The PDK used here is IHP SG13G2 with a modified .lib file: the timing, capacitance and power values were changed, while the .lef, .gds and wire RC files are unchanged. All results below are for the modified .lib, and differ from what the original PDK gives.

<file path="src/rtl/pipe_pkg.sv">
// Shared definitions for the five-stage RISC-V pipeline: widths, result-source
// encodings and the memory-stage FSM state type.
package pipe_pkg;
   localparam int XLEN   = 32;
   localparam int REG_AW = 5;

   localparam logic [1:0] RES_ALU = 2'b00;
   localparam logic [1:0] RES_MEM = 2'b01;
   localparam logic [1:0] RES_PC4 = 2'b10;

   typedef enum logic {IDLE, BUSY} state_t;
endpackage

</file>
<file path="src/rtl/mem_wb_reg.sv">
// MEM/WB pipeline register with writeback result select; a bubble retires the
// slot with its register write suppressed.
module mem_wb_reg
   import pipe_pkg::*;
(
   input  logic              clk,
   input  logic              rst,
   input  logic              i_bubble,
   input  logic              i_regWrite,
   input  logic [REG_AW-1:0] i_rd,
   input  logic              i_lui,
   input  logic [1:0]        i_resultSrc,
   input  logic [XLEN-1:0]   i_aluResult,
   input  logic [XLEN-1:0]   i_pcPlus4,
   input  logic [XLEN-1:0]   i_extImm,
   input  logic [XLEN-1:0]   i_memRData,
   output logic              o_regWrite,
   output logic [REG_AW-1:0] o_rd,
   output logic [XLEN-1:0]   o_result
);
   logic [XLEN-1:0] w_result;

   // LUI overrides the encoded source; the unused encoding 11 falls back to ALU
   always_comb begin
      w_result = i_aluResult;
      if (i_lui) begin
         w_result = i_extImm;
      end else begin
         case (i_resultSrc)
            RES_ALU: w_result = i_aluResult;
            RES_MEM: w_result = i_memRData;
            RES_PC4: w_result = i_pcPlus4;
            default: w_result = i_aluResult;
         endcase
      end
   end

   always_ff @(posedge clk) begin
      if (rst) begin
         o_regWrite <= 1'b0;
         o_rd       <= '0;
         o_result   <= '0;
      end else begin
         o_regWrite <= i_regWrite & ~i_bubble;
         o_rd       <= i_rd;
         o_result   <= w_result;
      end
   end
endmodule

</file>
<file path="src/rtl/mem_access_stage.sv">
// Memory stage: issues word loads/stores over a req/ready port, stalls the
// upstream pipeline while an access is outstanding, and feeds MEM/WB.
module mem_access_stage
   import pipe_pkg::*;
#(
   parameter int TIMEOUT_CYCLES = 16
) (
   input  logic              clk,
   input  logic              rst,
   input  logic              memWriteM,
   input  logic              regWriteM,
   input  logic              luiM,
   input  logic [1:0]        resultSrcM,
   input  logic [REG_AW-1:0] RdM,
   input  logic [XLEN-1:0]   ALUResultM,
   input  logic [XLEN-1:0]   writeDataM,
   input  logic [XLEN-1:0]   PCPlus4M,
   input  logic [XLEN-1:0]   extImmM,
   output logic              memReq,
   output logic              memWe,
   output logic [XLEN-1:0]   memAddr,
   output logic [XLEN-1:0]   memWData,
   input  logic              memReady,
   input  logic [XLEN-1:0]   memRData,
   output logic              stallM,
   output logic              regWriteW,
   output logic [REG_AW-1:0] RdW,
   output logic [XLEN-1:0]   resultW,
   output logic              memErr
);
   localparam int                CNT_W    = $clog2(TIMEOUT_CYCLES);
   localparam logic [CNT_W-1:0]  CNT_LAST = CNT_W'(TIMEOUT_CYCLES - 1);

   state_t            r_state;
   state_t            w_next;
   logic [CNT_W-1:0]  r_cnt;
   logic              r_memReq;
   logic              r_memWe;
   logic [XLEN-1:0]   r_memAddr;
   logic [XLEN-1:0]   r_memWData;
   logic              r_memErr;

   logic w_access;
   logic w_misaligned;
   logic w_stall;
   logic w_done;
   logic w_timeout;
   logic w_bubble;

   assign w_access     = memWriteM | ((resultSrcM == RES_MEM) & ~luiM);
   assign w_misaligned = w_access & (ALUResultM[1:0] != 2'b00);

   // A timeout on the last BUSY cycle completes like a ready, but as an abort
   always_comb begin
      w_next    = r_state;
      w_stall   = 1'b0;
      w_done    = 1'b0;
      w_timeout = 1'b0;
      case (r_state)
         IDLE: begin
            if (w_access && !w_misaligned) begin
               w_stall = 1'b1;
               w_next  = BUSY;
            end
         end
         BUSY: begin
            w_timeout = !memReady && (r_cnt == CNT_LAST);
            if (memReady || w_timeout) begin
               w_done = 1'b1;
               w_next = IDLE;
            end else begin
               w_stall = 1'b1;
            end
         end
         default: w_next = IDLE;
      endcase
   end

   assign w_bubble = w_stall | ((r_state == IDLE) & w_misaligned) | w_timeout
                   | (w_done & memWriteM);
   assign stallM   = w_stall & ~rst;

   always_ff @(posedge clk) begin
      if (rst) begin
         r_state    <= IDLE;
         r_cnt      <= '0;
         r_memReq   <= 1'b0;
         r_memWe    <= 1'b0;
         r_memAddr  <= '0;
         r_memWData <= '0;
         r_memErr   <= 1'b0;
      end else begin
         r_state <= w_next;
         if (r_state == IDLE && w_stall) begin
            r_memReq   <= 1'b1;
            r_memWe    <= memWriteM;
            r_memAddr  <= ALUResultM;
            r_memWData <= writeDataM;
            r_cnt      <= '0;
         end else if (w_done) begin
            r_memReq <= 1'b0;
         end else if (r_state == BUSY) begin
            r_cnt <= r_cnt + CNT_W'(1);
         end
         if (((r_state == IDLE) && w_misaligned) || w_timeout) begin
            r_memErr <= 1'b1;
         end
      end
   end

   assign memReq   = r_memReq;
   assign memWe    = r_memWe;
   assign memAddr  = r_memAddr;
   assign memWData = r_memWData;
   assign memErr   = r_memErr;

   mem_wb_reg u_mem_wb_reg (
      .clk         (clk),
      .rst         (rst),
      .i_bubble    (w_bubble),
      .i_regWrite  (regWriteM),
      .i_rd        (RdM),
      .i_lui       (luiM),
      .i_resultSrc (resultSrcM),
      .i_aluResult (ALUResultM),
      .i_pcPlus4   (PCPlus4M),
      .i_extImm    (extImmM),
      .i_memRData  (memRData),
      .o_regWrite  (regWriteW),
      .o_rd        (RdW),
      .o_result    (resultW)
   );
endmodule

</file>
<file path="config.mk">
export PLATFORM = ihp-sg13g2
export DESIGN_NAME = mem_access_stage
export DESIGN_NICKNAME = d
export VERILOG_FILES = /design/src/rtl/pipe_pkg.sv /design/src/rtl/mem_wb_reg.sv /design/src/rtl/mem_access_stage.sv
export SDC_FILE = /design/constraint.sdc
export NUM_CORES = 1
export LEC_CHECK = 0
export ABC_AREA = 1
export BUFFER_PORTS_ARGS = -buffer_cell sg13g2_buf_1
export CORE_ASPECT_RATIO = 1.75
export CORE_MARGIN = 20
export CORE_UTILIZATION = 45
export DETAILED_ROUTE_END_ITERATION = 7
export GPL_TIMING_DRIVEN = 0
export LIB_FILES = /design/modified/sg13g2_stdcell_typ_1p20V_25C.lib
export PLACE_DENSITY = 0.75
export SYNTH_ARGS = -nofsm -noshare
export SYNTH_HDL_FRONTEND = slang
export SYNTH_SLANG_ARGS = --single-unit
</file>
<file path="constraint.sdc">
create_clock -name clk -period 1 [get_ports clk]
set_input_delay 0.05 -clock clk [delete_from_list [all_inputs] [get_ports clk]]
set_output_delay 0.05 -clock clk [all_outputs]
set_load 0.1 [all_outputs]
</file>
<file path="ihp-sg13g2_excerpts/config.mk">
# Excerpt of ihp-sg13g2/config.mk
# A value set with ?= is a default, which the design's own settings replace.
export DONT_USE_CELLS += \
sg13g2_lgcp_1 \
sg13g2_sighold \
sg13g2_slgcp_1 \
sg13g2_dfrbp_2
export IO_PLACER_V ?= Metal2
export IO_PLACER_H ?= Metal3
export CORE_MARGIN ?= 17.5
export PLACE_DENSITY ?= 0.65
export MIN_ROUTING_LAYER    ?= Metal2
export MAX_ROUTING_LAYER    ?= Metal5
</file>
<file path="ihp-sg13g2_excerpts/tech.lef">
# Excerpt of ihp-sg13g2/lef/sg13g2_tech.lef
LAYER Metal2
  TYPE ROUTING ;
  DIRECTION VERTICAL ;
  PITCH 0.48 ;
  WIDTH 0.20 ;
END Metal2
LAYER Metal3
  TYPE ROUTING ;
  DIRECTION HORIZONTAL ;
  PITCH 0.42 ;
  WIDTH 0.20 ;
END Metal3
LAYER Metal4
  TYPE ROUTING ;
  DIRECTION VERTICAL ;
  PITCH 0.48 ;
  WIDTH 0.20 ;
END Metal4
LAYER Metal5
  TYPE ROUTING ;
  DIRECTION HORIZONTAL ;
  PITCH 0.42 ;
  WIDTH 0.20 ;
END Metal5
# Excerpt of ihp-sg13g2/lef/sg13g2_stdcell.lef
SITE CoreSite
  CLASS CORE ;
  SIZE 0.48 BY 3.78 ;
END CoreSite
</file>
<file path="ihp-sg13g2_excerpts/setRC.tcl">
# Excerpt of ihp-sg13g2/setRC.tcl
# kohm/um and pF/um, for estimates until the routed wires are extracted.
set_layer_rc -layer Metal2 -resistance 2.53519E-03 -capacitance 1.69121E-04
set_layer_rc -layer Metal3 -resistance 1.54329E-03 -capacitance 1.82832E-04
set_layer_rc -layer Metal4 -resistance 6.31424E-04 -capacitance 1.66454E-04
set_layer_rc -layer Metal5 -resistance 6.84051E-04 -capacitance 8.57431E-05
set_wire_rc -signal -resistance 2.07259E-03 -capacitance 1.73072E-04
set_wire_rc -clock -resistance 2.48603E-03 -capacitance 1.44812E-04
</file>
<file path="ihp-sg13g2_excerpts/modified/cells.lib">
/* modified .lib: these are not the original PDK's values */
/* Excerpt of the modified library that the flow read. It holds, for a selection of cell families,
   the type with the most total area after synthesis of the first run. It also covers part of the
   worst setup path after synthesis of the first run. Delay tables are given for some arcs of that
   path, cut to the rows and columns near its slews and loads. The other tables are samples, cut to
   their first index points. Other cells, attributes and tables are omitted. */
/* /design/modified/sg13g2_stdcell_typ_1p20V_25C.lib (modified) */
library (sg13g2_stdcell_typ_1p20V_25C) {
  delay_model : table_lookup;
  capacitive_load_unit (1,pf);
  leakage_power_unit : "1pW";
  time_unit : "1ns";
  voltage_unit : "1V";
  nom_voltage : 1.2;
  power_lut_template (POWER_7x7ds1) {
    variable_1 : input_transition_time;
    variable_2 : total_output_net_capacitance;
  }
  lu_table_template (TIMING_DELAY_7x7ds1) {
    variable_1 : input_net_transition;
    variable_2 : total_output_net_capacitance;
  }
  power_lut_template (passive_POWER_7x1ds1) {
    variable_1 : input_transition_time;
  }
  cell (sg13g2_buf_1) {
    area : 7.2576;
    cell_leakage_power : 143.412;
    pin (X) {
      direction : "output";
      function : "A";
    }
    pin (A) {
      direction : "input";
      capacitance : 0.00233129;
    }
  }
  cell (sg13g2_buf_8) {
    area : 23.5872;
    pin (X) {
      direction : "output";
      function : "A";
      timing () {
        related_pin : "A";
        timing_sense : positive_unate;
        timing_type : combinational;
        cell_fall (TIMING_DELAY_7x7ds1) {
          index_1 ("0.0186, 0.0966");
          index_2 ("0.001, 0.1872");
          values ( \
            "0.0718665, 0.146586", \
            "0.114226, 0.190324" \
          );
        }
      }
    }
    pin (A) {
      direction : "input";
      capacitance : 0.00882275;
    }
  }
  cell (sg13g2_dfrbpq_1) {
    area : 48.9888;
    cell_leakage_power : 653.46;
    pin (Q) {
      direction : "output";
      function : "IQ";
      timing () {
        related_pin : "CLK";
        timing_sense : non_unate;
        timing_type : rising_edge;
        cell_rise (TIMING_DELAY_7x7ds1) {
          index_1 ("0.0186, 0.0966");
          index_2 ("0.001, 0.0234");
          values ( \
            "0.123486, 0.175029", \
            "0.153168, 0.205165" \
          );
        }
      }
    }
    pin (CLK) {
      direction : "input";
      capacitance : 0.00196647;
      internal_power () {
        rise_power (passive_POWER_7x1ds1) {
          index_1 ("0.0186, 0.0966, 0.174");
          values ( \
            "0.0176749, 0.0170568, 0.017099" \
          );
        }
      }
    }
    pin (D) {
      direction : "input";
      capacitance : 0.00100793;
    }
    pin (RESET_B) {
      direction : "input";
      capacitance : 0.00361153;
    }
    ff (IQ,IQN) {
      clear : "RESET_B'";
      clocked_on : "CLK";
      next_state : "D";
    }
  }
  cell (sg13g2_inv_1) {
    area : 5.4432;
    cell_leakage_power : 102.065;
    pin (Y) {
      direction : "output";
      function : "!(A)";
      timing () {
        related_pin : "A";
        timing_sense : negative_unate;
        timing_type : combinational;
        cell_rise (TIMING_DELAY_7x7ds1) {
          index_1 ("0.0186, 0.0966, 0.174");
          index_2 ("0.039, 0.0648, 0.108, 0.18");
          values ( \
            "0.0922586, 0.143651, 0.229612, 0.373085", \
            "0.124086, 0.175645, 0.261683, 0.405755", \
            "0.152091, 0.205886, 0.292216, 0.435542" \
          );
        }
      }
      internal_power () {
        related_pin : "A";
        rise_power (POWER_7x7ds1) {
          index_1 ("0.0186, 0.0966");
          index_2 ("0.001, 0.0234");
          values ( \
            "0.00262678, 0.00337788", \
            "0.002626, 0.00295977" \
          );
        }
      }
    }
    pin (A) {
      direction : "input";
      capacitance : 0.00200722;
    }
  }
  cell (sg13g2_inv_4) {
    area : 10.8864;
    pin (Y) {
      direction : "output";
      function : "!(A)";
      timing () {
        related_pin : "A";
        timing_sense : negative_unate;
        timing_type : combinational;
        cell_rise (TIMING_DELAY_7x7ds1) {
          index_1 ("0.0186, 0.0966");
          index_2 ("0.001, 0.0936");
          values ( \
            "0.0120312, 0.0607749", \
            "0.0223675, 0.0913133" \
          );
        }
      }
    }
    pin (A) {
      direction : "input";
      capacitance : 0.00785477;
    }
  }
  cell (sg13g2_nand2_1) {
    area : 7.2576;
    cell_leakage_power : 155.179;
    pin (Y) {
      direction : "output";
      function : "!(A*B)";
      timing () {
        related_pin : "A";
        timing_sense : negative_unate;
        timing_type : combinational;
        cell_rise (TIMING_DELAY_7x7ds1) {
          index_1 ("0.0186, 0.0966");
          index_2 ("0.001, 0.0234");
          values ( \
            "0.01772, 0.067751", \
            "0.0340904, 0.10102" \
          );
        }
        cell_fall (TIMING_DELAY_7x7ds1) {
          index_1 ("0.0186, 0.0966");
          index_2 ("0.001, 0.0234");
          values ( \
            "0.0235165, 0.0968308", \
            "0.0412863, 0.129167" \
          );
        }
      }
      internal_power () {
        related_pin : "B";
        rise_power (POWER_7x7ds1) {
          index_1 ("0.0186, 0.0966, 0.174");
          index_2 ("0.001, 0.0234, 0.039");
          values ( \
            "0.00253196, 0.00272346, 0.00269143", \
            "0.00233394, 0.00254677, 0.00255351", \
            "0.00248495, 0.00246672, 0.00251489" \
          );
        }
      }
    }
    pin (A) {
      direction : "input";
      capacitance : 0.00239532;
    }
    pin (B) {
      direction : "input";
      capacitance : 0.00247184;
    }
  }
  cell (sg13g2_nand3_1) {
    area : 9.072;
    pin (Y) {
      direction : "output";
      function : "!(A*B*C)";
      timing () {
        related_pin : "B";
        timing_sense : negative_unate;
        timing_type : combinational;
        cell_fall (TIMING_DELAY_7x7ds1) {
          index_1 ("0.0186, 0.0966, 0.174");
          index_2 ("0.001, 0.0234");
          values ( \
            "0.0415855, 0.147142", \
            "0.0618547, 0.173991", \
            "0.0752208, 0.198597" \
          );
        }
      }
    }
    pin (A) {
      direction : "input";
      capacitance : 0.00239021;
    }
    pin (B) {
      direction : "input";
      capacitance : 0.00249788;
    }
    pin (C) {
      direction : "input";
      capacitance : 0.00247271;
    }
  }
  cell (sg13g2_nor2_2) {
    area : 10.8864;
    cell_leakage_power : 295.233;
    pin (Y) {
      direction : "output";
      function : "!(A+B)";
      timing () {
        related_pin : "A";
        timing_sense : negative_unate;
        timing_type : combinational;
        cell_rise (TIMING_DELAY_7x7ds1) {
          index_1 ("0.0186, 0.0966");
          index_2 ("0.001, 0.0234");
          values ( \
            "0.0480614, 0.129568", \
            "0.0765283, 0.167016" \
          );
        }
      }
    }
    pin (A) {
      direction : "input";
      capacitance : 0.00452659;
    }
    pin (B) {
      direction : "input";
      capacitance : 0.00437137;
    }
  }
  cell (sg13g2_o21ai_1) {
    area : 9.072;
    cell_leakage_power : 139.304;
    pin (Y) {
      direction : "output";
      function : "!((A1+A2)*B1)";
      timing () {
        related_pin : "A1";
        timing_sense : negative_unate;
        timing_type : combinational;
        cell_rise (TIMING_DELAY_7x7ds1) {
          index_1 ("0.0186, 0.0966");
          index_2 ("0.001, 0.0234");
          values ( \
            "0.0748625, 0.250462", \
            "0.10679, 0.286756" \
          );
        }
      }
    }
    pin (A1) {
      direction : "input";
      capacitance : 0.00229265;
    }
    pin (A2) {
      direction : "input";
      capacitance : 0.00227161;
    }
    pin (B1) {
      direction : "input";
      capacitance : 0.00218255;
    }
  }
  cell (sg13g2_tiehi) {
    area : 7.2576;
    cell_leakage_power : 60.3887;
    pin (L_HI) {
      direction : "output";
      function : "1";
    }
  }
  cell (sg13g2_xnor2_1) {
    area : 14.5152;
    cell_leakage_power : 403.168;
    pin (Y) {
      direction : "output";
      function : "!(A^B)";
      timing () {
        related_pin : "A";
        timing_sense : non_unate;
        timing_type : combinational;
        cell_rise (TIMING_DELAY_7x7ds1) {
          index_1 ("0.0186, 0.0966, 0.174");
          index_2 ("0.001, 0.0234, 0.039");
          values ( \
            "0.0456927, 0.156589, 0.232131", \
            "0.0688278, 0.18361, 0.259458", \
            "0.0831996, 0.206948, 0.283452" \
          );
        }
      }
    }
    pin (A) {
      direction : "input";
      capacitance : 0.00511583;
    }
    pin (B) {
      direction : "input";
      capacitance : 0.00463036;
    }
  }
}
</file>
Results with the modified .lib:
* After elaboration in Yosys (flattened, before gate mapping)
Cells that the tools add are included.
** Word-level totals
- Logic and storage cells :: 51
- Register bits after elaboration :: 110
- Output and inout port bits :: 106
** Operators by class
- Add/sub/neg operators :: 1
- Eq/ne operators :: 3
- Bitwise gates (word level) :: 15
- Mux-type cells :: 10
- Reductions and logical operators :: 12
** Operator list (number)
- one-hot mux 32 bit (2 select lines) :: 1
- 2-to-1 mux 32 bit :: 1
- 2-to-1 mux 1 bit :: 7
- bitwise AND 1 bit :: 6
- NOT 1 bit :: 5
- adder 4 x 1 -> 4 bit (second input constant) :: 1
- equality test 4 bit (second input constant) :: 1
- logical AND 1 bit :: 4
- OR 1 bit :: 4
- nonzero test 2 bit :: 2
- equality test 2 x 1 -> 1 bit (second input constant) :: 1
- equality test 2 bit (second input constant) :: 1
- zero test 1 bit :: 2
- logical OR 1 bit :: 2
- one-hot mux 1 bit (2 select lines) :: 1
- AND reduction 2 bit :: 1
- OR reduction 2 bit :: 1

* Depth between registers and ports, before layout
Gate-level depths: netlist of the first run.
- Depth after elaboration :: 13
- Gate-level depth with buffers :: 12
- Depth with buffers taken out :: 9

* Modules after synthesis
From an unflattened synthesis of the first run, not the netlist that was laid out.
** Second synthesis, totals
- Cells, all modules :: 888
- Area total of the unflattened synthesis :: 11693.8 µm²
** Modules (own cells, without submodules)
- mem_access_stage :: seq. area each 3527.2 µm², cells an instance 485, instances 1, area an instance 6869.3 µm²
- mem_wb_reg :: seq. area each 1861.6 µm², cells an instance 403, instances 1, area an instance 4824.5 µm²

* Least setup slack after synthesis of the first run
OpenSTA, ideal clock, no wires.
- Path type :: input -> output
- Start point :: in luiM
- End point :: out stallM
- Path slack :: 7 ps
- Buffers on the path :: 5
- Stages on the path :: 12
- Arrival :: 943 ps
- Cell sequence :: buf_4 -> inv_4 -> nand3_1 -> buf_4 -> nand2_1 -> nand3_1 -> buf_4 -> buf_8 -> buf_8 -> nand2_1 -> nand2_1 -> inv_1
** On the way
- Longest elaborated chain between the ends :: 9
** RTL lines
- start, declared :: RTL line mem_access_stage.sv:12 : input logic luiM,
- NOT 1 bit * :: RTL line mem_access_stage.sv:50 : assign w_access = memWriteM | ((resultSrcM == RES_MEM) & ~luiM);
- bitwise AND 1 bit * :: RTL line mem_access_stage.sv:50
- OR 1 bit * :: RTL line mem_access_stage.sv:50
- bitwise AND 1 bit :: RTL line mem_access_stage.sv:51 : assign w_misaligned = w_access & (ALUResultM[1:0] != 2'b00);
- zero test 1 bit :: RTL line mem_access_stage.sv:61 : if (w_access && !w_misaligned) begin
- logical AND 1 bit * :: RTL line mem_access_stage.sv:61
- 2-to-1 mux 1 bit * :: RTL line mem_access_stage.sv:61
- one-hot mux 1 bit (2 select lines) * :: RTL line mem_access_stage.sv:59 : case (r_state)
- bitwise AND 1 bit * :: RTL line mem_access_stage.sv:81 : assign stallM = w_stall & ~rst;
- end, declared :: RTL line mem_access_stage.sv:25 : output logic stallM,
Every way passes the cells marked *; elsewhere a longest branch is shown, timed or not.

* Final worst setup path of the first run
- Start point :: reg r_state
- End point :: out stallM
** On the way
- Longest elaborated chain between the ends :: 3
** RTL lines
- start, declared :: RTL line mem_access_stage.sv:34 : state_t r_state;
- start signal, assigned :: RTL line mem_access_stage.sv:93 : r_state <= w_next;
- NOT 1 bit
- one-hot mux 1 bit (2 select lines) * :: RTL line mem_access_stage.sv:59
- bitwise AND 1 bit * :: RTL line mem_access_stage.sv:81
Marked as above.

* The excerpt's cells in the synthesized netlist of the first run
** Cells by type
- dfrbpq_1 :: number 110, area 5388.8 µm²
- inv_1 :: number 256, area 1393.5 µm²
- nand2_1 :: number 174, area 1262.8 µm²
- nand3_1 :: number 87, area 789.3 µm²
- o21ai_1 :: number 50, area 453.6 µm²
- buf_1 :: number 38, area 275.8 µm²
- buf_8 :: number 2, area 47.2 µm²
- xnor2_1 :: number 1, area 14.5 µm²
- inv_4 :: number 1, area 10.9 µm²
- nor2_2 :: number 1, area 10.9 µm²
- tiehi :: number 1, area 7.3 µm²
- types not in the excerpt (5) :: number 166, area 1709.2 µm²
- total :: number 887, area 11363.6 µm²

* Slew, load and delay along the worst setup path after synthesis of the first run
OpenSTA, ideal clock, no wires.
** Launch
- Path type :: input -> output
- Arrival at the input port :: 0.0500 ns
** Arcs
- buf_4 :: arc A->X, edge in and out fall->fall, input slew 0.0000 ns, fanout 8, output load 0.0242 pF, cell delay 0.0793 ns, arrival at the output 0.1293 ns
- inv_4 :: arc A->Y, edge in and out fall->rise, input slew 0.0373 ns, fanout 4, output load 0.0097 pF, cell delay 0.0195 ns, arrival at the output 0.1488 ns
- nand3_1 :: arc B->Y, edge in and out rise->fall, input slew 0.0151 ns, fanout 1, output load 0.0036 pF, cell delay 0.0531 ns, arrival at the output 0.2019 ns
- buf_4 :: arc A->X, edge in and out fall->fall, input slew 0.0426 ns, fanout 9, output load 0.0197 pF, cell delay 0.0992 ns, arrival at the output 0.3011 ns
- nand2_1 :: arc A->Y, edge in and out fall->rise, input slew 0.0350 ns, fanout 2, output load 0.0052 pF, cell delay 0.0311 ns, arrival at the output 0.3322 ns
- nand3_1 :: arc A->Y, edge in and out rise->fall, input slew 0.0266 ns, fanout 1, output load 0.0036 pF, cell delay 0.0490 ns, arrival at the output 0.3812 ns
- buf_4 :: arc A->X, edge in and out fall->fall, input slew 0.0486 ns, fanout 5, output load 0.0193 pF, cell delay 0.1022 ns, arrival at the output 0.4834 ns
- buf_8 :: arc A->X, edge in and out fall->fall, input slew 0.0349 ns, fanout 10, output load 0.0316 pF, cell delay 0.0930 ns, arrival at the output 0.5764 ns
- buf_8 :: arc A->X, edge in and out fall->fall, input slew 0.0318 ns, fanout 10, output load 0.0239 pF, cell delay 0.0882 ns, arrival at the output 0.6647 ns
- nand2_1 :: arc A->Y, edge in and out fall->rise, input slew 0.0285 ns, fanout 1, output load 0.0024 pF, cell delay 0.0231 ns, arrival at the output 0.6878 ns
- nand2_1 :: arc A->Y, edge in and out rise->fall, input slew 0.0235 ns, fanout 2, output load 0.0039 pF, cell delay 0.0344 ns, arrival at the output 0.7222 ns
- inv_1 :: arc A->Y, edge in and out fall->rise, input slew 0.0371 ns, fanout 1, output load 0.1000 pF, cell delay 0.2213 ns, arrival at the output 0.9434 ns
** End of the path
- Arrival :: 0.9434 ns
- Data required time :: 0.9500 ns
- Path slack :: 0.0066 ns

Results with the modified .lib:
==> metrics.md, run 1 <==
| Metric | Value |
|---|---|
| Outcome | finished with violations |
| Failing checks | max-fanout violations, negative setup slack |
| Reported leakage power | 647 nW |
| Congestion Overflow GR | 0 |
| Final WL | 43300 um |
| Worst hold margin | 0.0751 ns |
| Worst-case register-to-register setup slack | -0.08 ns |
| Area used by multi-input combinational logic | 4050 sq um |
| Number of primary I/O pins | 279 |
| Number of vias per cell after detailed routing | 5.45 |
| # nets final | 1703 |
| Category of the worst setup path capture point | primary output |
| Number of optimization iterations in the first detailed-route pass | 5 |
| Via count of the first global-routing pass | 7820 |
| GPL Wtd Cong | 0.602 |
| Num rows | 54 |
| Clock tree from TritonCTS | done |
| Register clock-pin slew on the reported worst setup and hold paths | 0.03 ns |
| Fraction of power consumed by the clock network | 22.3% |
| Final WS setup | -0.106 ns |
| CTS Sinks | 110 |
| Hold crit path type | input port to register |
| Synthesized area | 11400 sq um |
| Largest net degree at the start of global routing | 17 |
| Arrival @ worst endpoint | 1.06 ns |
| Overall Power | 16.4 mW |
| Gate Count Post-Synth | 887 |
| Critical path class | register to primary output |
| Net switching power figure | 2.91 mW |
| Average wire length per cell after detail routing | 28.3 um |
| Core Footprint | 24400 sq um |
| Routed wire length on Metal3 | 17000 um |
| Master cell of the clock root buffer | sg13g2_buf_8 |
| End-of-flow core utilization | 76.0% |
| Tightest Pin Transition | 0.510 ns |
| Final Hold Violating Endpoints | 0 |
| Dpl cell area | 14600 sq um |
| CTS max path bufs | 2 |
| Initial Util | 46.6% |
| Final antenna diode count | 0 |
| Final Cycle Share | 111% |
| Global-route wire length before repair | 62900 um |
| Max_slew headroom | 79.7% |
| Commonest cells after routing, fill and taps aside | 317 x sg13g2_buf_1, 256 x sg13g2_inv_1, 175 x sg13g2_dlygate4sd3_1, 172 x sg13g2_nand2_1, 110 x sg13g2_tiehi |
| Worst EP required | 0.95 ns |
| Average footprint of a synthesized cell | 12.8 sq um |
| Post-synthesis sequential area ratio | 47.4% |
| Worst-case vdd ir drop | 22200 uV |
| Switching share of power | 17.7% |
| Metal4 routed WL | 4240 um |
| P per Cell Area | 886 nW/um^2 |
| Area used by sequential logic in the layout | 5390 sq um |
| Register bit total from synthesis | 110 |
| Sum of routed wire segments on Metal2 | 22100 um |
| Number of well taps | 0 |
| Max Transition Viols Final | 0 |
| Total routing usage reported by global routing | 14.5% |
| Detailed Place HPWL | 29100 um |
| DIE HEIGHT | 250 um |
| Setup-failing EPs final | 26 |
| CTS Buf Count | 17 |
| DRC violations left | 0 |
| H-tree depth reported by CTS | 4 |
| Total Die Area | 40100 sq um |
| Final Skew | 0.00454 ns |
| Max-fanout violation count | 1 |
| Width of the chip | 160 um |
| Sequential Power Share | 61.2% |
| Port Buffers | 277 |
| DRT iter0 DRCs | 786 |
| Final ANT Viol Nets | 0 |
| RSZ-0062 raised after global routing | true |
| Pint | 13.5 mW |
| Share of layout cells above drive strength 1 | 6.93% |
| Initial antenna violation count | 0 |
| Worst skew pair latency | 0.35 ns |
| Final period demand of the worst path | 1.11 ns |
| Number of fillers in the final layout | 1044 |
| CP Launch Type | register |
| Final std cell area, no fill | 18500 sq um |
| Maximum operating frequency | 904 MHz |
| Most frequent standard cell in the layout excluding fill and tap cells | sg13g2_buf_1 |
| Max Fanout on Critical Path | 3 |
| Area added between synthesis and finish | 63.2% |
| Count of yosys warnings during synthesis | 1 |
| Comb pwr share | 16.5% |
| Number of max-capacitance violations reported | 0 |
| Count of distinct cell types in the synthesized netlist | 16 |
| Vias after detailed routing | 8345 |
==> registers in the layout (all words and copies together) (netlist names) <==
signal and cells:
u_mem_wb_reg.o_regWrite 1, memAddr 32, r_state 1, u_mem_wb_reg.o_rd 5, r_cnt 4, memErr 1, memWData 32, u_mem_wb_reg.o_result 32
memReq 1, memWe 1
==> synthesized netlist by cell type <==
library cell / count / area share, %
sg13g2_inv_1: 256 / 12
sg13g2_nand2_1: 174 / 11
sg13g2_dfrbpq_1: 110 / 47
sg13g2_nand3_1: 87 / 6.9
sg13g2_nand4_1: 66 / 6.3
sg13g2_nand2b_1: 64 / 5.1
sg13g2_o21ai_1: 50 / 4.0
sg13g2_buf_1: 38 / 2.4
sg13g2_nand3b_1: 17 / 1.9
sg13g2_buf_2: 15 / 1.2
sg13g2_buf_4: 4 / 0.51
sg13g2_buf_8: 2 / 0.42
sg13g2_inv_4: 1 / 0.096
sg13g2_nor2_2: 1 / 0.096
sg13g2_tiehi: 1 / 0.064
sg13g2_xnor2_1: 1 / 0.13
==> per-stage QoR <==
| step | TNS (ns) | instances | worst slack, ns |
|---|---|---|---|
| global placement | -5.16 | 1273 | -0.449 |
| finish | -0.931 | 1530 | -0.106 |
| CTS | -2.39 | 1528 | -0.282 |
| floorplan | 0 | 996 | 0.00656 |
| global route | -3.24 | 1530 | -0.176 |
| detailed placement | -45.99 | 1329 | -0.980 |
==> power groups by stage <==
stage	clock network (mW)	logic [mW]	registers (mW)
after CTS	3.70	2.58	10.0
after global placement	0	1.98	10.1
after detailed placement	0	2.07	10.1
after floorplan	0	0.653	11.0
final	3.67	2.70	10.1
after global routing	3.85	2.86	10.1
==> cells by family (layout without fill, tap and decap cells) <==
kind of cell	count (synthesis)	count (layout)	share of synthesized area, %
and+or+nand+nor	409	409	31.5
AOI/OAI and AO/OA	50	50	3.99
other	1	110	0.0639
buffers and inverters	316	850	16.9
xor gates and xnor gates	1	1	0.128
DFF	110	110	47.4
==> worst max-delay path, cell delays in order (launching register included) <==
cell and delay (ns):
sg13g2_dfrbpq_2 0.15, sg13g2_inv_4 0.02, sg13g2_nand3_1 0.08, sg13g2_buf_8 0.12, sg13g2_buf_16 0.08, sg13g2_buf_16 0.08, sg13g2_nand2_2 0.02, sg13g2_nand2_2 0.05
sg13g2_inv_4 0.03, sg13g2_buf_16 0.09
==> what timing repair did <==
| action | in CTS | in global routing |
|---|---|---|
| endpoints found under the hold margin | 105 | 0 |
| resized for setup | 43 | 52 |
| setup endpoints to repair | 65 | 119 |
| pin swaps | 2 | 1 |
| hold buffers | 175 | 0 |
| setup buffers | 6 | 4 |
==> worst paths after layout <==
kind                       end  cells past startpoint          start
setup / recovery        stallM                      9        r_state
hold / removal    memWData[27]                      7  ALUResultM[0]
setup reg to reg   memWData[2]                      8        r_state
hold reg to reg     memAddr[1]                      2     memAddr[1]
==> final cells by class <==
| cell class | instances | area share [%] |
|---|---|---|
| inverter | 257 | 7.63 |
| timing repair buffer | 516 | 29.9 |
| sequential | 110 | 29.1 |
| clock buffer | 17 | 4.04 |
| tie | 110 | 4.31 |
| multi-input combinational | 460 | 21.9 |
| buffer | 58 | 3.08 |
| clock inverter | 2 | 0.0587 |
==> layer usage <==
metal | vias to the layer above | part of all wire [%] | GRT usage (%)
Metal5 | - | 0.023 | 0
Metal4 | 6 | 9.8 | 1.68
Metal3 | 554 | 39 | 19.3
Metal2 | 3845 | 51 | 40.0
Metal1 | 3940 | - | -
Power figures use the tool's default switching activity.
==> inputs of run 2 (changes only) <==
- PLACE_DENSITY: 0.75 -> 0.85
Results with the modified .lib:
==> metrics.md, run 2 (synthesized netlist as in run 1, its figures left out) <==
| Metric | Value |
|---|---|
| Average wire length per cell after detail routing | 30.2 um |
| Number of max-capacitance violations reported | 0 |
| DIE HEIGHT | 250 um |
| Worst hold path endpoint | r_cnt[2] |
| Worst-case vdd ir drop | 18800 uV |
| Final Skew | 0.00726 ns |
| Max Transition Viols Final | 0 |
| Setup slack at placement | -1.00 ns |
| Core Footprint | 24400 sq um |
| Hold crit path type | input port to register |
| Worst-case register-to-register setup slack | -0.08 ns |
| Category of the worst setup path capture point | primary output |
| Final Cycle Share | 114% |
| Initial antenna violation count | 0 |
| Share of layout cells above drive strength 1 | 8.93% |
| Number of optimization iterations in the first detailed-route pass | 5 |
| Most frequent standard cell in the layout excluding fill and tap cells | sg13g2_buf_1 |
| Number of vias per cell after detailed routing | 5.69 |
| Register clock-pin slew on the reported worst setup and hold paths | 0.03 ns |
| Critical R2R Capture | memWData[15] |
| Failing checks | negative hold slack, max-fanout violations, negative setup slack |
| Final std cell area, no fill | 18600 sq um |
| Worst Reg2Reg Path Length in Cells | 10 |
| Maximum operating frequency | 874 MHz |
| Port Buffers | 277 |
| Tightest Pin Transition | 0.519 ns |
| Clock tree from TritonCTS | done |
| Congestion Overflow GR | 0 |
| CTS max path bufs | 2 |
| Global-route wire length before repair | 65300 um |
| Worst EP required | 0.95 ns |
| Final Hold Violating Endpoints | 4 |
| Sum of routed wire segments on Metal2 | 22100 um |
| Final antenna diode count | 0 |
| Number of stages on the worst hold path | 6 |
| Max-fanout violation count | 1 |
| Arrival @ worst endpoint | 1.09 ns |
| Via count of the first global-routing pass | 8042 |
| Outcome | finished with violations |
| Reported leakage power | 657 nW |
| CP Launch Type | input port |
| DRT iter0 DRCs | 1030 |
| Largest net degree at the start of global routing | 17 |
| Count of hold buffers inserted by post-cts repair | 174 |
| Number of primary I/O pins | 279 |
| RSZ-0062 raised after global routing | true |
| Total Die Area | 40100 sq um |
| Master cell of the clock root buffer | sg13g2_buf_8 |
| DRC violations left | 0 |
| Vias after detailed routing | 8667 |
| Critical path class | input port to primary output |
| Commonest cells after routing, fill and taps aside | 287 x sg13g2_buf_1, 256 x sg13g2_inv_1, 170 x sg13g2_nand2_1, 170 x sg13g2_dlygate4sd3_1, 110 x sg13g2_tiehi |
| HP Start | memReady |
| Num rows | 54 |
| Final period demand of the worst path | 1.14 ns |
| Final WL | 46000 um |
| CTS Buf Count | 17 |
| Number of fillers in the final layout | 984 |
| Worst skew pair latency | 0.35 ns |
| GPL Wtd Cong | 0.607 |
| Area added between synthesis and finish | 63.5% |
| P per Cell Area | 886 nW/um^2 |
| Max_slew headroom | 79.3% |
| Setup-failing EPs final | 12 |
| # nets final | 1696 |
| Detailed Place HPWL | 29400 um |
| H-tree depth reported by CTS | 4 |
| Max Fanout on Critical Path | 8 |
| Metal4 routed WL | 7090 um |
| CTS Sinks | 110 |
| Final WS setup | -0.144 ns |
| Final ANT Viol Nets | 0 |
| Dpl cell area | 14600 sq um |
| Total routing usage reported by global routing | 15.3% |
| Routed wire length on Metal3 | 16800 um |
| Worst hold margin | -0.0391 ns |
| Number of well taps | 0 |
| Initial Util | 46.6% |
| Reg-to-reg critical path startpoint | r_state |
| Width of the chip | 160 um |
## run 2: what timing repair did
action / in CTS / in global routing
pin swaps: 2 / 0
endpoints found under the hold margin: 104 / 3
setup buffers: 7 / 1
gates resized for setup: 43 / 90
endpoints found under the setup margin: 74 / 143
## run 2: final cells by class
type,instances,area [sq um],share of cell area (%)
repair buffers,509,5560,29.9
flip-flops and latches,110,5390,29.0
multi-input cells,460,4060,21.9
inverters,257,1420,7.62
tie cells,110,798,4.30
clock buffers,17,749,4.03
plain buffers,58,597,3.21
clock inverters,2,10.9,0.0586
## run 2: how the worst max path moves through the flow
stage,from,to,slack (ns),depth (start not counted)
2_1_floorplan,luiM,stallM,0.007,12
3_3_place_gp,ALUResultM[1],stallM,-0.45,13
3_5_place_dp,ALUResultM[1],stallM,-1.00,16
4_1_cts,r_state,stallM,-0.28,11
5_1_grt,r_state,stallM,-0.20,9
6_report,luiM,stallM,-0.14,14
## run 2: routing by layer
metal	track usage (%)	up-vias	part of all wire [%]
Metal4	4.01	12	15
Metal1	-	3928	-
Metal5	0	-	0.11
Metal2	41.1	3936	48
Metal3	19.3	791	36
## run 2: power by group
part	total [mW]	switching [mW]	internal, mW
Clock	3.66	1.17	2.49
Sequential	10.1	0.0663	10.0
Combinational	2.74	1.69	1.05
Total	16.5	2.93	13.5
## run 2: stage by stage
stage	hold WS [ns]	power [mW]	setup TNS (ns)	utilization (%)	std cells
4_1_cts	-0.0555	16.3	-2.97	75.7	1528
3_5_place_dp	0.175	12.2	-47.23	59.7	1329
2_1_floorplan	0.109	11.6	0	-	996
5_1_grt	-0.0536	16.8	-1.77	76.2	1523
6_report	-0.0391	16.5	-0.822	76.2	1523
3_3_place_gp	0.174	12.1	-6.07	58.1	1273
## run 2: critical path: stages
cell            delay, ns
sg13g2_buf_4         0.09
sg13g2_inv_4         0.03
sg13g2_nand3_1       0.06
sg13g2_buf_4         0.10
sg13g2_buf_2         0.14
sg13g2_nand2_1       0.05
sg13g2_nand3_1       0.10
sg13g2_buf_8         0.12
sg13g2_buf_16        0.08
sg13g2_buf_16        0.08
sg13g2_nand2_2       0.02
sg13g2_nand2_2       0.04
sg13g2_inv_4         0.03
sg13g2_buf_16        0.09
==> inputs of run 3 (changes only) <==
- TNS_END_PERCENT: default -> 50
Results with the modified .lib:
==> metrics.md, run 3 (synthesized netlist as in run 1, its figures left out) <==
| Metric | Value |
|---|---|
| Vias after detailed routing | 8632 |
| Max Transition Viols Final | 0 |
| Area used by multi-input combinational logic | 4060 sq um |
| Initial Util | 46.6% |
| Port Buffers | 277 |
| Outcome | finished with violations |
| Reported leakage power | 656 nW |
| Via count of the first global-routing pass | 8033 |
| Number of well taps | 0 |
| Arrival @ worst endpoint | 1.04 ns |
| Worst skew pair latency | 0.35 ns |
| Tightest Pin Transition | 0.521 ns |
| Num rows | 54 |
| Critical-path cell with the highest stage delay | sg13g2_dfrbpq_2 |
| Clock tree from TritonCTS | done |
| Cell mode on critical path | sg13g2_buf_16 |
| CTS max path bufs | 2 |
| CTS Sinks | 110 |
| Most frequent standard cell in the layout excluding fill and tap cells | sg13g2_buf_1 |
| Width of the chip | 160 um |
| Number of vias per cell after detailed routing | 5.66 |
| Worst Reg2Reg Path Length in Cells | 10 |
| Final antenna diode count | 0 |
| DIE HEIGHT | 250 um |
| Final Skew | 0.00533 ns |
| Category of the worst setup path capture point | primary output |
| Share of layout cells above drive strength 1 | 7.86% |
| Final Cycle Share | 109% |
| Final WL | 46000 um |
| Number of optimization iterations in the first detailed-route pass | 5 |
| Congestion Overflow GR | 0 |
| Setup-failing EPs final | 9 |
| Number of gates on the worst path with buffers counted | 9 |
| Worst Path Buf+Inv | 6 |
| Delay of the slowest cell on the worst path | 0.15 ns |
| Number of fillers in the final layout | 982 |
| Max_slew headroom | 79.2% |
| Average wire length per cell after detail routing | 30.1 um |
| H-tree depth reported by CTS | 4 |
| Final ANT Viol Nets | 0 |
| Total Die Area | 40100 sq um |
| # nets final | 1699 |
| Detailed Place HPWL | 29400 um |
| Failing checks | negative hold slack, max-fanout violations, negative setup slack |
| Number of placed instances, taps included | 1329 |
| Final period demand of the worst path | 1.09 ns |
| Routed wire length on Metal3 | 16800 um |
| GPL Wtd Cong | 0.607 |
| Number of max-capacitance violations reported | 0 |
| Worst-case vdd ir drop | 19200 uV |
| Register clock-pin slew on the reported worst setup and hold paths | 0.03 ns |
| Worst hold margin | -0.0332 ns |
| Count of hold buffers inserted by post-cts repair | 174 |
| Largest net degree at the start of global routing | 17 |
| RSZ-0062 raised after global routing | true |
| End-of-flow core utilization | 76.2% |
| Sum of routed wire segments on Metal2 | 22800 um |
| Total routing usage reported by global routing | 15.2% |
| Number of primary I/O pins | 279 |
| CTS Buf Count | 17 |
| Master cell of the clock root buffer | sg13g2_buf_8 |
| P per Cell Area | 886 nW/um^2 |
| Max-fanout violation count | 1 |
| Maximum operating frequency | 915 MHz |
| Final WS setup | -0.0930 ns |
| Critical path class | register to primary output |
| Initial antenna violation count | 0 |
| DRT iter0 DRCs | 976 |
| Global-route wire length before repair | 65200 um |
| Worst EP required | 0.95 ns |
| Cell class contributing the biggest share of worst-path delay | buffers and inverters |
| Area used by sequential logic in the layout | 5390 sq um |
| Metal4 routed WL | 6360 um |
| Non-filler cells in the finished layout | 1526 |
| Final Hold Violating Endpoints | 4 |
| Setup slack at placement | -1.00 ns |
| Number of stages on the worst hold path | 6 |
| Setup total negative slack | -0.451 ns |
| Commonest cells after routing, fill and taps aside | 304 x sg13g2_buf_1, 256 x sg13g2_inv_1, 170 x sg13g2_nand2_1, 170 x sg13g2_dlygate4sd3_1, 110 x sg13g2_tiehi |
| Cells traversed along the worst timing path | inv_4 > nand3_1 > buf_8 > buf_16 > buf_16 > nand2_2 > nand2_2 > inv_4 > buf_16 |
| CP Launch Type | register |
| DRC violations left | 0 |
| Core Footprint | 24400 sq um |
| Area added between synthesis and finish | 63.6% |
| Max Fanout on Critical Path | 3 |
| Hold crit path type | input port to register |
[run 3: cell types whose count changed in the layout (fill, tap and decap cells not counted), sizes merged]
| cell | delta |
|---|---|
| buf | +1 |
| dlygate4sd2 | +2 |
[run 3: worst min-delay path, stage by stage]
cell	delay (ns)
sg13g2_buf_1	0.06
sg13g2_inv_1	0.03
sg13g2_nand2_1	0.04
sg13g2_o21ai_1	0.06
sg13g2_nand4_1	0.03
sg13g2_inv_1	0.02
[run 3: cell type report]
type	instances	area share [%]
flip-flops and latches	110	29.0
clock inverters	2	0.0586
tie cells	110	4.29
clock buffers	17	4.03
repair buffers	512	30.0
inverters	257	7.61
plain buffers	58	3.21
multi-input cells	460	21.8
[run 3: worst paths after layout]
| check | from | endpoint | slack, ns |
|---|---|---|---|
| hold / removal | memReady | r_cnt[2] | -0.03 |
| setup reg to reg | r_state | memWData[15] | -0.06 |
| hold reg to reg | memAddr[1] | memAddr[1] | 0.21 |
| setup / recovery | r_state | stallM | -0.09 |
[run 3: per-stage QoR]
step | hold WS, ns | instance area [sq um] | total power [mW]
floorplan | 0.109 | 12200 | 11.6
global placement | 0.174 | 14200 | 12.1
detailed placement | 0.175 | 14600 | 12.2
CTS | -0.0555 | 18500 | 16.3
global route | -0.0432 | 18600 | 16.8
finish | -0.0332 | 18600 | 16.5
[run 3: report_power, final]
part | switching (mW) | internal [mW]
sequential | 0.0665 | 10.0
clock | 1.17 | 2.49
combinational | 1.70 | 1.04
[run 3: routing by layer]
layer	global-route usage [%]	part of all wire, %	vias to the layer above
Metal5	0	0.15	-
Metal4	3.92	14	12
Metal3	19.2	37	730
Metal2	41.0	50	3952
Metal1	-	-	3938
[run 3: timing repair]
action                                  4_1_cts  5_1_grt
resized for setup                            44       76
endpoints found under the hold margin       104        3
setup buffers                                 6        3
endpoints found under the setup margin       74      131
pin swaps                                     1        1
